$ cat config.mk
export PLATFORM = ihp-sg13g2
export DESIGN_NAME = seg_scan_driver
export DESIGN_NICKNAME = d
export VERILOG_FILES = /design/src/rtl/seg_scan_driver.sv
export SDC_FILE = /design/constraint.sdc
export NUM_CORES = 1
export LEC_CHECK = 0
export BUFFER_PORTS_ARGS = -buffer_cell sg13g2_buf_2
export CAP_MARGIN = 30
export CORE_ASPECT_RATIO = 1.25
export CORE_UTILIZATION = 45
export CTS_CLUSTER_DIAMETER = 200
export DETAILED_ROUTE_END_ITERATION = 6
export PLACE_DENSITY_LB_ADDON = 0.15
export SYNTH_ARGS = -nofsm -noshare
export SYNTH_HDL_FRONTEND = slang
export SYNTH_SLANG_ARGS = --single-unit
$ cat constraint.sdc
create_clock -name clk -period 1.6 [get_ports clk]
set_input_delay 0.32 -clock clk [delete_from_list [all_inputs] [get_ports clk]]
set_output_delay 0.32 -clock clk [all_outputs]
set_load 0.02 [all_outputs]
$ cat src/rtl/seg_scan_driver.sv
// rtl/seg_scan_driver.sv - 8-digit multiplexed 7-segment driver with frame latch and blanking gap
// Optional per-digit blinking is enabled by defining SEG_BLINK_EN.
module seg_scan_driver #(
    parameter int CLK_HZ    = 100_000_000,
    parameter int SCAN_HZ   = 1_000,
    parameter int BLANK_CYC = 16,
    parameter int BLINK_HZ  = 2
) (
    input  logic       clk,
    input  logic       rst,
    input  logic [4:0] p0,
    input  logic [4:0] p1,
    input  logic [4:0] p2,
    input  logic [4:0] p3,
    input  logic [4:0] p4,
    input  logic [4:0] p5,
    input  logic [4:0] p6,
    input  logic [4:0] p7,
    input  logic [7:0] blink,
    output logic [7:0] tub_sel,
    output logic [7:0] seg_l,
    output logic [7:0] seg_r
);
    localparam int SLOT = CLK_HZ / SCAN_HZ;
    localparam int CW   = (SLOT > 1) ? $clog2(SLOT) : 1;
    localparam logic [CW-1:0] SLOT_LAST = CW'(SLOT - 1);
    localparam logic [CW-1:0] BLANK_V   = CW'(BLANK_CYC);

    logic [CW-1:0] cnt;
    logic [2:0]    idx;
    logic [4:0]    lat [8];
    logic [4:0]    pin [8];
    logic          end_slot;
    logic          end_frame;
    logic          hide;

    assign pin       = '{p0, p1, p2, p3, p4, p5, p6, p7};
    assign end_slot  = (cnt == SLOT_LAST);
    assign end_frame = end_slot && (idx == 3'd7);

    function automatic logic [7:0] dec(input logic [4:0] code);
        case (code)
            5'd0:    dec = 8'hFC;
            5'd1:    dec = 8'h60;
            5'd2:    dec = 8'hDA;
            5'd3:    dec = 8'hF2;
            5'd4:    dec = 8'h66;
            5'd5:    dec = 8'hB6;
            5'd6:    dec = 8'hBE;
            5'd7:    dec = 8'hE0;
            5'd8:    dec = 8'hFE;
            5'd9:    dec = 8'hF6;
            5'd10:   dec = 8'hEE;
            5'd11:   dec = 8'h3E;
            5'd12:   dec = 8'h9C;
            5'd13:   dec = 8'h7A;
            5'd14:   dec = 8'h9E;
            5'd15:   dec = 8'h8E;
            5'd16:   dec = 8'hBC;
            5'd17:   dec = 8'hFC;
            5'd18:   dec = 8'hB6;
            5'd19:   dec = 8'h1C;
            5'd20:   dec = 8'hCE;
            5'd21:   dec = 8'h7C;
            5'd22:   dec = 8'h6E;
            5'd23:   dec = 8'h02;
            default: dec = 8'h00;
        endcase
    endfunction

    always_ff @(posedge clk) begin
        if (rst) begin
            cnt <= '0;
            idx <= 3'd0;
        end else if (end_slot) begin
            cnt <= '0;
            idx <= idx + 3'd1;
        end else begin
            cnt <= cnt + 1'b1;
        end
    end

    // New codes are only taken at the frame boundary so a frame never mixes old and new digits.
    always_ff @(posedge clk) begin
        for (int k = 0; k < 8; k++) begin
            if (rst)
                lat[k] <= 5'd31;
            else if (end_frame)
                lat[k] <= pin[k];
        end
    end

`ifdef SEG_BLINK_EN
    localparam int HALF = CLK_HZ / (2 * BLINK_HZ);
    localparam int BW   = (HALF > 1) ? $clog2(HALF) : 1;
    localparam logic [BW-1:0] HALF_LAST = BW'(HALF - 1);

    logic [BW-1:0] bcnt;
    logic          phase;
    logic [7:0]    blat;

    always_ff @(posedge clk) begin
        if (rst) begin
            bcnt  <= '0;
            phase <= 1'b0;
            blat  <= 8'h00;
        end else begin
            if (bcnt == HALF_LAST) begin
                bcnt  <= '0;
                phase <= ~phase;
            end else begin
                bcnt <= bcnt + 1'b1;
            end
            if (end_frame)
                blat <= blink;
        end
    end

    assign hide = phase && blat[idx];
`else
    logic unused_blink;
    assign unused_blink = ^blink;
    assign hide         = 1'b0;
`endif

    always_ff @(posedge clk) begin
        if (rst) begin
            tub_sel <= 8'h00;
            seg_l   <= 8'h00;
            seg_r   <= 8'h00;
        end else begin
            tub_sel <= 8'h00;
            seg_l   <= 8'h00;
            seg_r   <= 8'h00;
            if (cnt >= BLANK_V && !hide) begin
                tub_sel <= 8'd1 << idx;
                if (!idx[2])
                    seg_l <= dec(lat[idx]);
                else
                    seg_r <= dec(lat[idx]);
            end
        end
    end
endmodule
==> results.md, run 1 <==
* Well Taps at 0
* Worst setup SP type: flop
* Synth Register Bits at 85
* Max_slew headroom at 86.2%
* Vias at 2912
* Total grt overflow at 0
* DR pass1 iterations at 4
* Post-layout min period at 1.48 ns
* CTS root buffer: buf_8
* Drt wl/cell at 20.9 microns
* Synth warn at 1
* Die width at 152 microns
* Largest net degree at the start of global routing at 17
* Post-Syn Area at 7760 sq um
* Share of layout cells above drive strength 1 at 17.7%
* Worst vdd ir at 9.17 mV
* Final RePlAce weighted congestion at 0.508
* Via density at 5.06
* Antenna Cells at 0
* Leak at 0.493 uW
* Post-DRT Antenna Nets at 0
* Slew @ Worst Pin at 0.345 ns
* Fin cells at 576
* Req. time, crit path at 1.78 ns
* DP Worst Slack at 0.0664 ns
* Max Clk Rate at 677 MHz
* WP data arrival at 1.66 ns
* CTS H-tree lvls at 4
* Ports at 74
* Worst-path maximum fanout at 7
* Buffers on Ports at 63
* Die height at 182 microns
* Placed cells at 547
* CTS tree: done
* Core Area at 16800 sq um
* Final Cell Area at 9850 sq um
* Setup ws final at 0.122 ns
* Initial antenna violation count at 0
* Top-area cell type share of the netlist area at 53.6%
* Dominant cells by area after synthesis: dfrbpq_1 54%, mux2_1 11%, mux4_1 5.4%
* GR Util All Layers at 6.43%
* Status: finished, violations left
* Total CTS buffers at 17
* Cells after Synth at 392
* Post-DP HPWL at 9640 microns
* Worst-Skew Late Latency at 0.30 ns
* Clock transition at path regs at 0.03 ns
* CP endpoint kind: flop
* Final setup viols at 0
* First-pass GRT wire length at 20000 microns
* Worst Skew at 0.00327 ns
* Power per cell area at 507 nW/um^2
* Worst hold path type: input port to flop
* Nets at 617
* Max Slew Vio Count at 0
* Final cell utilization of the core at 58.6%
* Period utilization at 92.3%
* Count of cell types in the netlist at 32
* Highest-count cells in the layout ignoring fill and taps: 85 x dfrbpq_1, 85 x tiehi, 71 x buf_2
* Vias in the first global route at 3157
* Routed wire length at 12100 microns
* Synth area leader: dfrbpq_1
* Placed Area at 8980 sq um
* Number of max-fanout violations in the final report at 1
* Clk sinks at 85
* Power Total at 5000 uW
* CTS Buffer Depth at 2
* Die ar. at 27700 sq um
* Failing checks: max-fanout violations
* Synthesized area per cell at 19.8 sq um
* Initial drt markers at 112
* Critical path class: flop to flop
* Rows at 38
* Area Overhead vs Synth at 26.9%
* Final hold vios at 0
* Remaining DRCs at 0
* Initial Util at 46.1%
* Seq/Total Area, Yosys at 53.6%
* Max cap viols at 0
-- synthesized netlist by cell type, drive strengths merged --
master  count
dfrbpq     85
mux2       46
nor2       44
or2        44
buf        35
nand2      18
a21oi      11
mux4       11
nor4       11
nor3       10
xnor2      10
xor2        9
inv         8
o21ai       8
nand3       7
nand2b      6
nor2b       6
a22oi       4
and2        4
nand4       4
a221oi      3
and3        3
and4        1
nand3b      1
or3         1
tiehi       1
tielo       1
-- kinds of logic (layout without fill, tap and decap cells) --
| group | Yosys count | after routing | share of synthesized area [%] |
|---|---|---|---|
| AOI/OAI and AO/OA | 26 | 26 | 3.34 |
| other | 2 | 87 | 0.187 |
| buffers and inverters | 43 | 142 | 5.05 |
| DFF | 85 | 85 | 53.6 |
| and+or+nand+nor | 160 | 160 | 18.1 |
| muxes | 57 | 57 | 16.1 |
| xor gates and xnor gates | 19 | 19 | 3.55 |
-- timing repair --
action	4_1_cts	5_1_grt
gates resized for setup	0	6
setup endpoints to repair	0	38
hold buffers	0	0
setup buffers	0	1
-- per-layer routing --
layer   up-vias  routed length (microns)  GRT usage [%]
Metal1     1678                        -              -
Metal3       33                     5080           9.75
Metal4        0                      113          0.148
Metal5        -                        0              0
Metal2     1201                     6870           16.7
-- registers in the layout, indices dropped and copies added (netlist names), named ones only --
signal	cells
lat	40
cnt	17
idx	3
tub_sel	8
seg_r	7
seg_l	7
-- stage by stage --
| step | hold slack [ns] | TNS [ns] |
|---|---|---|
| 5_1_grt | 0.251 | -0.000861 |
| 6_report | 0.274 | 0 |
| 2_1_floorplan | 0.281 | 0 |
| 3_3_place_gp | 0.326 | 0 |
| 3_5_place_dp | 0.336 | 0 |
| 4_1_cts | 0.254 | 0 |
-- path summary, 6_finish.rpt --
check	from	end	slack (ns)	cells past startpoint
max	cnt[1]	lat[4][4]	0.12	9
min	p2[0]	lat[2][0]	0.27	3
min reg2reg	cnt[3]	cnt[3]	0.34	2
max reg2reg	cnt[1]	lat[4][4]	0.12	9
-- worst max-delay path, cell delays in order, from the launching register on --
cell and delay [ns]:
dfrbpq_1 0.21, and4_1 0.17, nand2_2 0.08, nor4_2 0.18, nand4_1 0.14, buf_2 0.12, buf_4 0.10, buf_1 0.12
mux2_1 0.14, or2_1 0.10
-- where the power goes --
group / switching [uW] / internal [uW]
clock: 656 / 1520
combinational: 50.1 / 32.3
sequential: 2.98 / 2740
total: 709 / 4290
-- final cells by class --
type,count,area (sq um)
repair buffers,106,960
flip-flops and latches,85,4160
fillers,906,6970
multi-input cells,262,3240
inverters,8,43.5
clock inverters,11,59.9
clock buffers,17,749
tie cells,87,631
Power figures use the tool's default switching activity.
==> run 2: changes to the inputs <==
- REMOVE_ABC_BUFFERS: unset -> 1
==> results.md, run 2 (synthesis results as in run 1) <==
* Status: finished, violations left
* Failing checks: max-fanout violations
* Max cap viols at 0
* Internal at 4290 uW
* Slew @ Worst Pin at 0.329 ns
* Period utilization at 91.6%
* Vias in the first global route at 3183
* Max reg flops at 40
* Highest-count cells in the layout ignoring fill and taps: 85 x tiehi, 84 x dfrbpq_1, 67 x buf_2
* Buffers on Ports at 63
* Largest regs: lat (40), cnt (17), tub_sel (8)
* Most common cell after layout, fill and taps aside: tiehi
* Logic pwr share at 1.7%
* CP endpoint kind: flop
* GR Util All Layers at 6.45%
* Remaining DRCs at 0
* Area Overhead vs Synth at 26.1%
* Well Taps at 0
* Largest net degree at the start of global routing at 17
* Leak at 0.500 uW
* Unrepaired setup endpoints after global routing: no
* Antenna Cells at 0
* Worst-path maximum fanout at 7
* Buf/Inv on CP at 3
* Final hold vios at 0
* Post-layout min period at 1.46 ns
* Die height at 182 microns
* CTS Buffer Depth at 2
* Worst hold path type: input port to flop
* Max_slew headroom at 86.9%
* CTS root buffer: buf_8
* Power per cell area at 512 nW/um^2
* Max Slew Vio Count at 0
* Total grt overflow at 0
* Sequential share of power at 54.6%
* DR pass1 iterations at 4
* WHS Endpoint: lat[3][2]
* Worst vdd ir at 8.12 mV
* Largest stage delay on the critical path at 0.21 ns
* Cells on worst reg2reg path at 9
* Post-CTS Setup Repair Bufs at 0
* Number of max-fanout violations in the final report at 1
* CTS tree: done
* Worst R2R Start: cnt[14]
* CP max-delay cell: dfrbpq_1
* Cell count along the critical path at 9
* Share of layout cells above drive strength 1 at 17.0%
* Initial Util at 46.1%
* Switch share at 14.6%
* First-pass GRT wire length at 20200 microns
* Via density at 5.26
* Top delay family on crit path: simple AND/OR/NAND/NOR gates
* Hold Path Origin: p3[2]
* Worst r2r dst: lat[4][4]
* Clock power frac at 43.7%
* Rows at 38
* Initial drt markers at 141
* Hold path depth at 3
* Worst setup SP type: flop
* Post-DRT Antenna Nets at 0
* Vias at 3001
* Clock transition at path regs at 0.03 ns
* Drt wl/cell at 21.7 microns
* Core Area at 16800 sq um
* Clk sinks at 85
* Ports at 74
* Nets at 612
* Net switching power at 731 uW
* DP Worst Slack at 0.0628 ns
* Hold Buf Count CTS at 0
* Worst-Skew Late Latency at 0.30 ns
* Biggest register: lat
* Final RePlAce weighted congestion at 0.510
* WP data arrival at 1.64 ns
* Post-DP HPWL at 9600 microns
* Final Cell Area at 9790 sq um
* Total CTS buffers at 17
* Most used cell, CP: buf_4
* Max Clk Rate at 683 MHz
* Final setup viols at 0
* Crit-path cells: nor4_2 -> nand2_1 -> nor4_2 -> nand4_1 -> buf_4 -> buf_4 -> buf_4 -> mux2_1 -> or2_1
* Worst Skew at 0.00579 ns
* CTS H-tree lvls at 4
* Die ar. at 27700 sq um
* Die width at 152 microns
* Routed wire length at 12400 microns
* Critical path class: flop to flop
* Setup ws final at 0.135 ns
* R2r setup slk at 0.14 ns
* Initial antenna violation count at 0
* Req. time, crit path at 1.78 ns
* Placed Area at 8940 sq um
run 2: changes by cell type in the layout (fill, tap and decap cells not counted), sizes merged:
cell  before  now
buf      123  118
run 2: repair_timing:
| item | in CTS | in global routing |
|---|---|---|
| endpoints found under the hold margin | 0 | 0 |
| gates resized for setup | 0 | 7 |
| setup endpoints to repair | 0 | 30 |
run 2: power by group through the flow:
stage | sequential [uW] | clock [uW] | combinational (uW)
after floorplan | 2760 | 0 | 28.8
after global placement | 2760 | 0 | 81.1
after detailed placement | 2760 | 0 | 82.5
after CTS | 2740 | 2240 | 82.8
after global routing | 2740 | 2330 | 95.8
final | 2740 | 2190 | 84.4
run 2: metrics by stage:
stage	TNS (ns)	instances	hold slack (ns)	utilization [%]	power, uW
2_1_floorplan	-56.07	442	0.281	-	2790
3_3_place_gp	0	543	0.329	53.1	2850
3_5_place_dp	0	543	0.328	53.1	2850
4_1_cts	0	571	0.258	57.9	5070
5_1_grt	0	571	0.257	58.2	5170
6_report	0	571	0.274	58.2	5020
run 2: layer usage:
layer	vias up	global-route usage, %	wire length [microns]
Metal4	3	0	298
Metal2	1266	17.0	6780
Metal3	60	9.73	5280
Metal5	-	0	38
Metal1	1672	-	-
run 2: worst max-delay path by stage:
stage / from / end
after floorplan: cnt[0] / lat[0][0]
after detailed placement: flop / seg_r[3]
after global routing: cnt[14] / lat[5][0]
after global placement: flop / seg_r[7]
final: cnt[14] / lat[4][4]
after CTS: flop / seg_r[3]
run 2: layout make-up:
type	count	area (sq um)
Multi-Input combinational cell	262	3230
Inverter	8	43.5
Fill cell	898	7030
Timing Repair Buffer	101	907
Tie cell	87	631
Clock inverter	11	59.9
Sequential cell	85	4170
Clock buffer	17	749
run 2: tightest hold or removal path, stage by stage:
cell	delay, ns
buf_2	0.05
mux2_1	0.08
or2_1	0.06
==> run 3: changes to the inputs <==
- CORE_MARGIN: unset -> 24
- clock period: 1.6 -> 1.87 ns (I/O delays scaled with it)
==> results.md, run 3 (synthesis results as in run 1) <==
* Hold Path Origin: cnt[0]
* Highest-count cells in the layout ignoring fill and taps: 85 x dfrbpq_1, 85 x tiehi, 65 x buf_2
* Worst hold path type: flop to flop
* Via density at 5.21
* Multi-input gate area at 3190 sq um
* Antenna Cells at 0
* CTS tree: done
* Power Total at 4280 uW
* Worst-path maximum fanout at 8
* CTS H-tree lvls at 4
* Initial antenna violation count at 0
* Core Area at 16800 sq um
* Slew @ Worst Pin at 0.349 ns
* Drt wl/cell at 22.2 microns
* Max reg flops at 40
* FF+latch area at 4160 sq um
* Hold Buf Count CTS at 0
* Initial drt markers at 117
* Post-CTS Setup Repair Bufs at 0
* CTS root buffer: buf_8
* Vias in the first global route at 3135
* Die ar. at 32200 sq um
* Most used cell, CP: buf_2
* Unrepaired setup endpoints after global routing: no
* Clk sinks at 85
* Die height at 195 microns
* CP endpoint kind: flop
* Req. time, crit path at 2.05 ns
* Routed wire length at 12600 microns
* DR pass1 iterations at 4
* Initial Util at 46.1%
* First-pass GRT wire length at 19900 microns
* Critical path class: flop to flop
* Worst Skew at 0.00585 ns
* Well Taps at 0
* Worst setup SP type: flop
* Nets at 608
* Remaining DRCs at 0
* GR Util All Layers at 5.48%
* Filler instances at 909
* Post-DP HPWL at 9970 microns
* CTS Buffer Depth at 2
* Share of layout cells above drive strength 1 at 15.0%
* Ports at 74
* Worst R2R Start: cnt[0]
* Biggest register: lat
* Largest regs: lat (40), cnt (17), tub_sel (8)
* Max Clk Rate at 609 MHz
* Total CTS buffers at 17
* Crit-path cells: and4_1 -> nand2_2 -> nor4_2 -> nand4_1 -> buf_2 -> buf_1 -> buf_2 -> mux2_1 -> or2_1
* Final RePlAce weighted congestion at 0.504
* Worst-Skew Late Latency at 0.29 ns
* Total grt overflow at 0
* Post-DRT Antenna Nets at 0
* Rows at 38
* Final hold vios at 0
* Failing checks: max-fanout violations
* Power per cell area at 443 nW/um^2
* Clock transition at path regs at 0.03 ns
* Buffers on Ports at 63
* Final setup viols at 0
* Max_slew headroom at 86.1%
* CP max-delay cell: and4_1
* Vias at 2952
* Setup TNS at 0 ns
* Largest stage delay on the critical path at 0.23 ns
* Post-layout min period at 1.64 ns
* Status: finished, violations left
* Largest net degree at the start of global routing at 17
* Number of max-fanout violations in the final report at 1
* Max Slew Vio Count at 0
* Period utilization at 87.8%
* WP data arrival at 1.82 ns
* Leak at 0.503 uW
* Die width at 165 microns
* Area Overhead vs Synth at 24.6%
* Max cap viols at 0
* Resize count post-CTS at 0
* Crit path launch: cnt[0]
* Worst vdd ir at 10.0 mV
[run 3: changes by cell type in the layout (fill, tap and decap cells not counted), sizes merged]
cell / change
buf: -4
[run 3: report_power, final]
part | internal [uW] | switching, uW | total, uW
Clock | 1300 | 568 | 1860
Combinational | 27.0 | 42.5 | 69.6
Sequential | 2340 | 3.42 | 2350
Total | 3670 | 614 | 4280
[run 3: area by class of cell]
cell class | instances | share of cell area (%)
Inverter | 8 | 0.450
Sequential cell | 85 | 43.1
Timing Repair Buffer | 97 | 8.57
Tie cell | 87 | 6.53
Clock buffer | 17 | 7.75
Multi-Input combinational cell | 262 | 33.0
Clock inverter | 11 | 0.619
[run 3: per-layer routing]
| metal | routed length, microns | vias up | track usage (%) |
|---|---|---|---|
| Metal1 | - | 1674 | - |
| Metal2 | 6840 | 1243 | 13.6 |
| Metal3 | 5560 | 35 | 8.71 |
| Metal4 | 201 | 0 | 0 |
| Metal5 | 0 | - | 0 |
[run 3: worst max-delay path, delay by kind of cell (launching register included)]
| family | cells | cell delay, ns |
|---|---|---|
| DFF | 1 | 0.22 |
| muxes | 1 | 0.14 |
| and+or+nand+nor | 5 | 0.76 |
| buffers and inverters | 3 | 0.39 |
[run 3: through the flow]
step           hold WS, ns  area, sq um  util, %  setup WS [ns]  cells
2_1_floorplan        0.281         8030        -          -1.13    442
3_3_place_gp         0.305         8860     52.7          0.220    539
3_5_place_dp         0.311         8860     52.7          0.230    539
4_1_cts              0.313         9670     57.5          0.223    567
5_1_grt              0.307         9670     57.5         0.0971    567
6_report             0.320         9670     57.5          0.228    567
[run 3: worst paths after layout]
| kind | endpoint | slack, ns | cells after the start |
|---|---|---|---|
| setup / recovery | lat[1][2] | 0.23 | 9 |
| hold / removal | cnt[0] | 0.32 | 1 |
| hold reg to reg | cnt[0] | 0.32 | 1 |
| setup reg to reg | lat[1][2] | 0.23 | 9 |
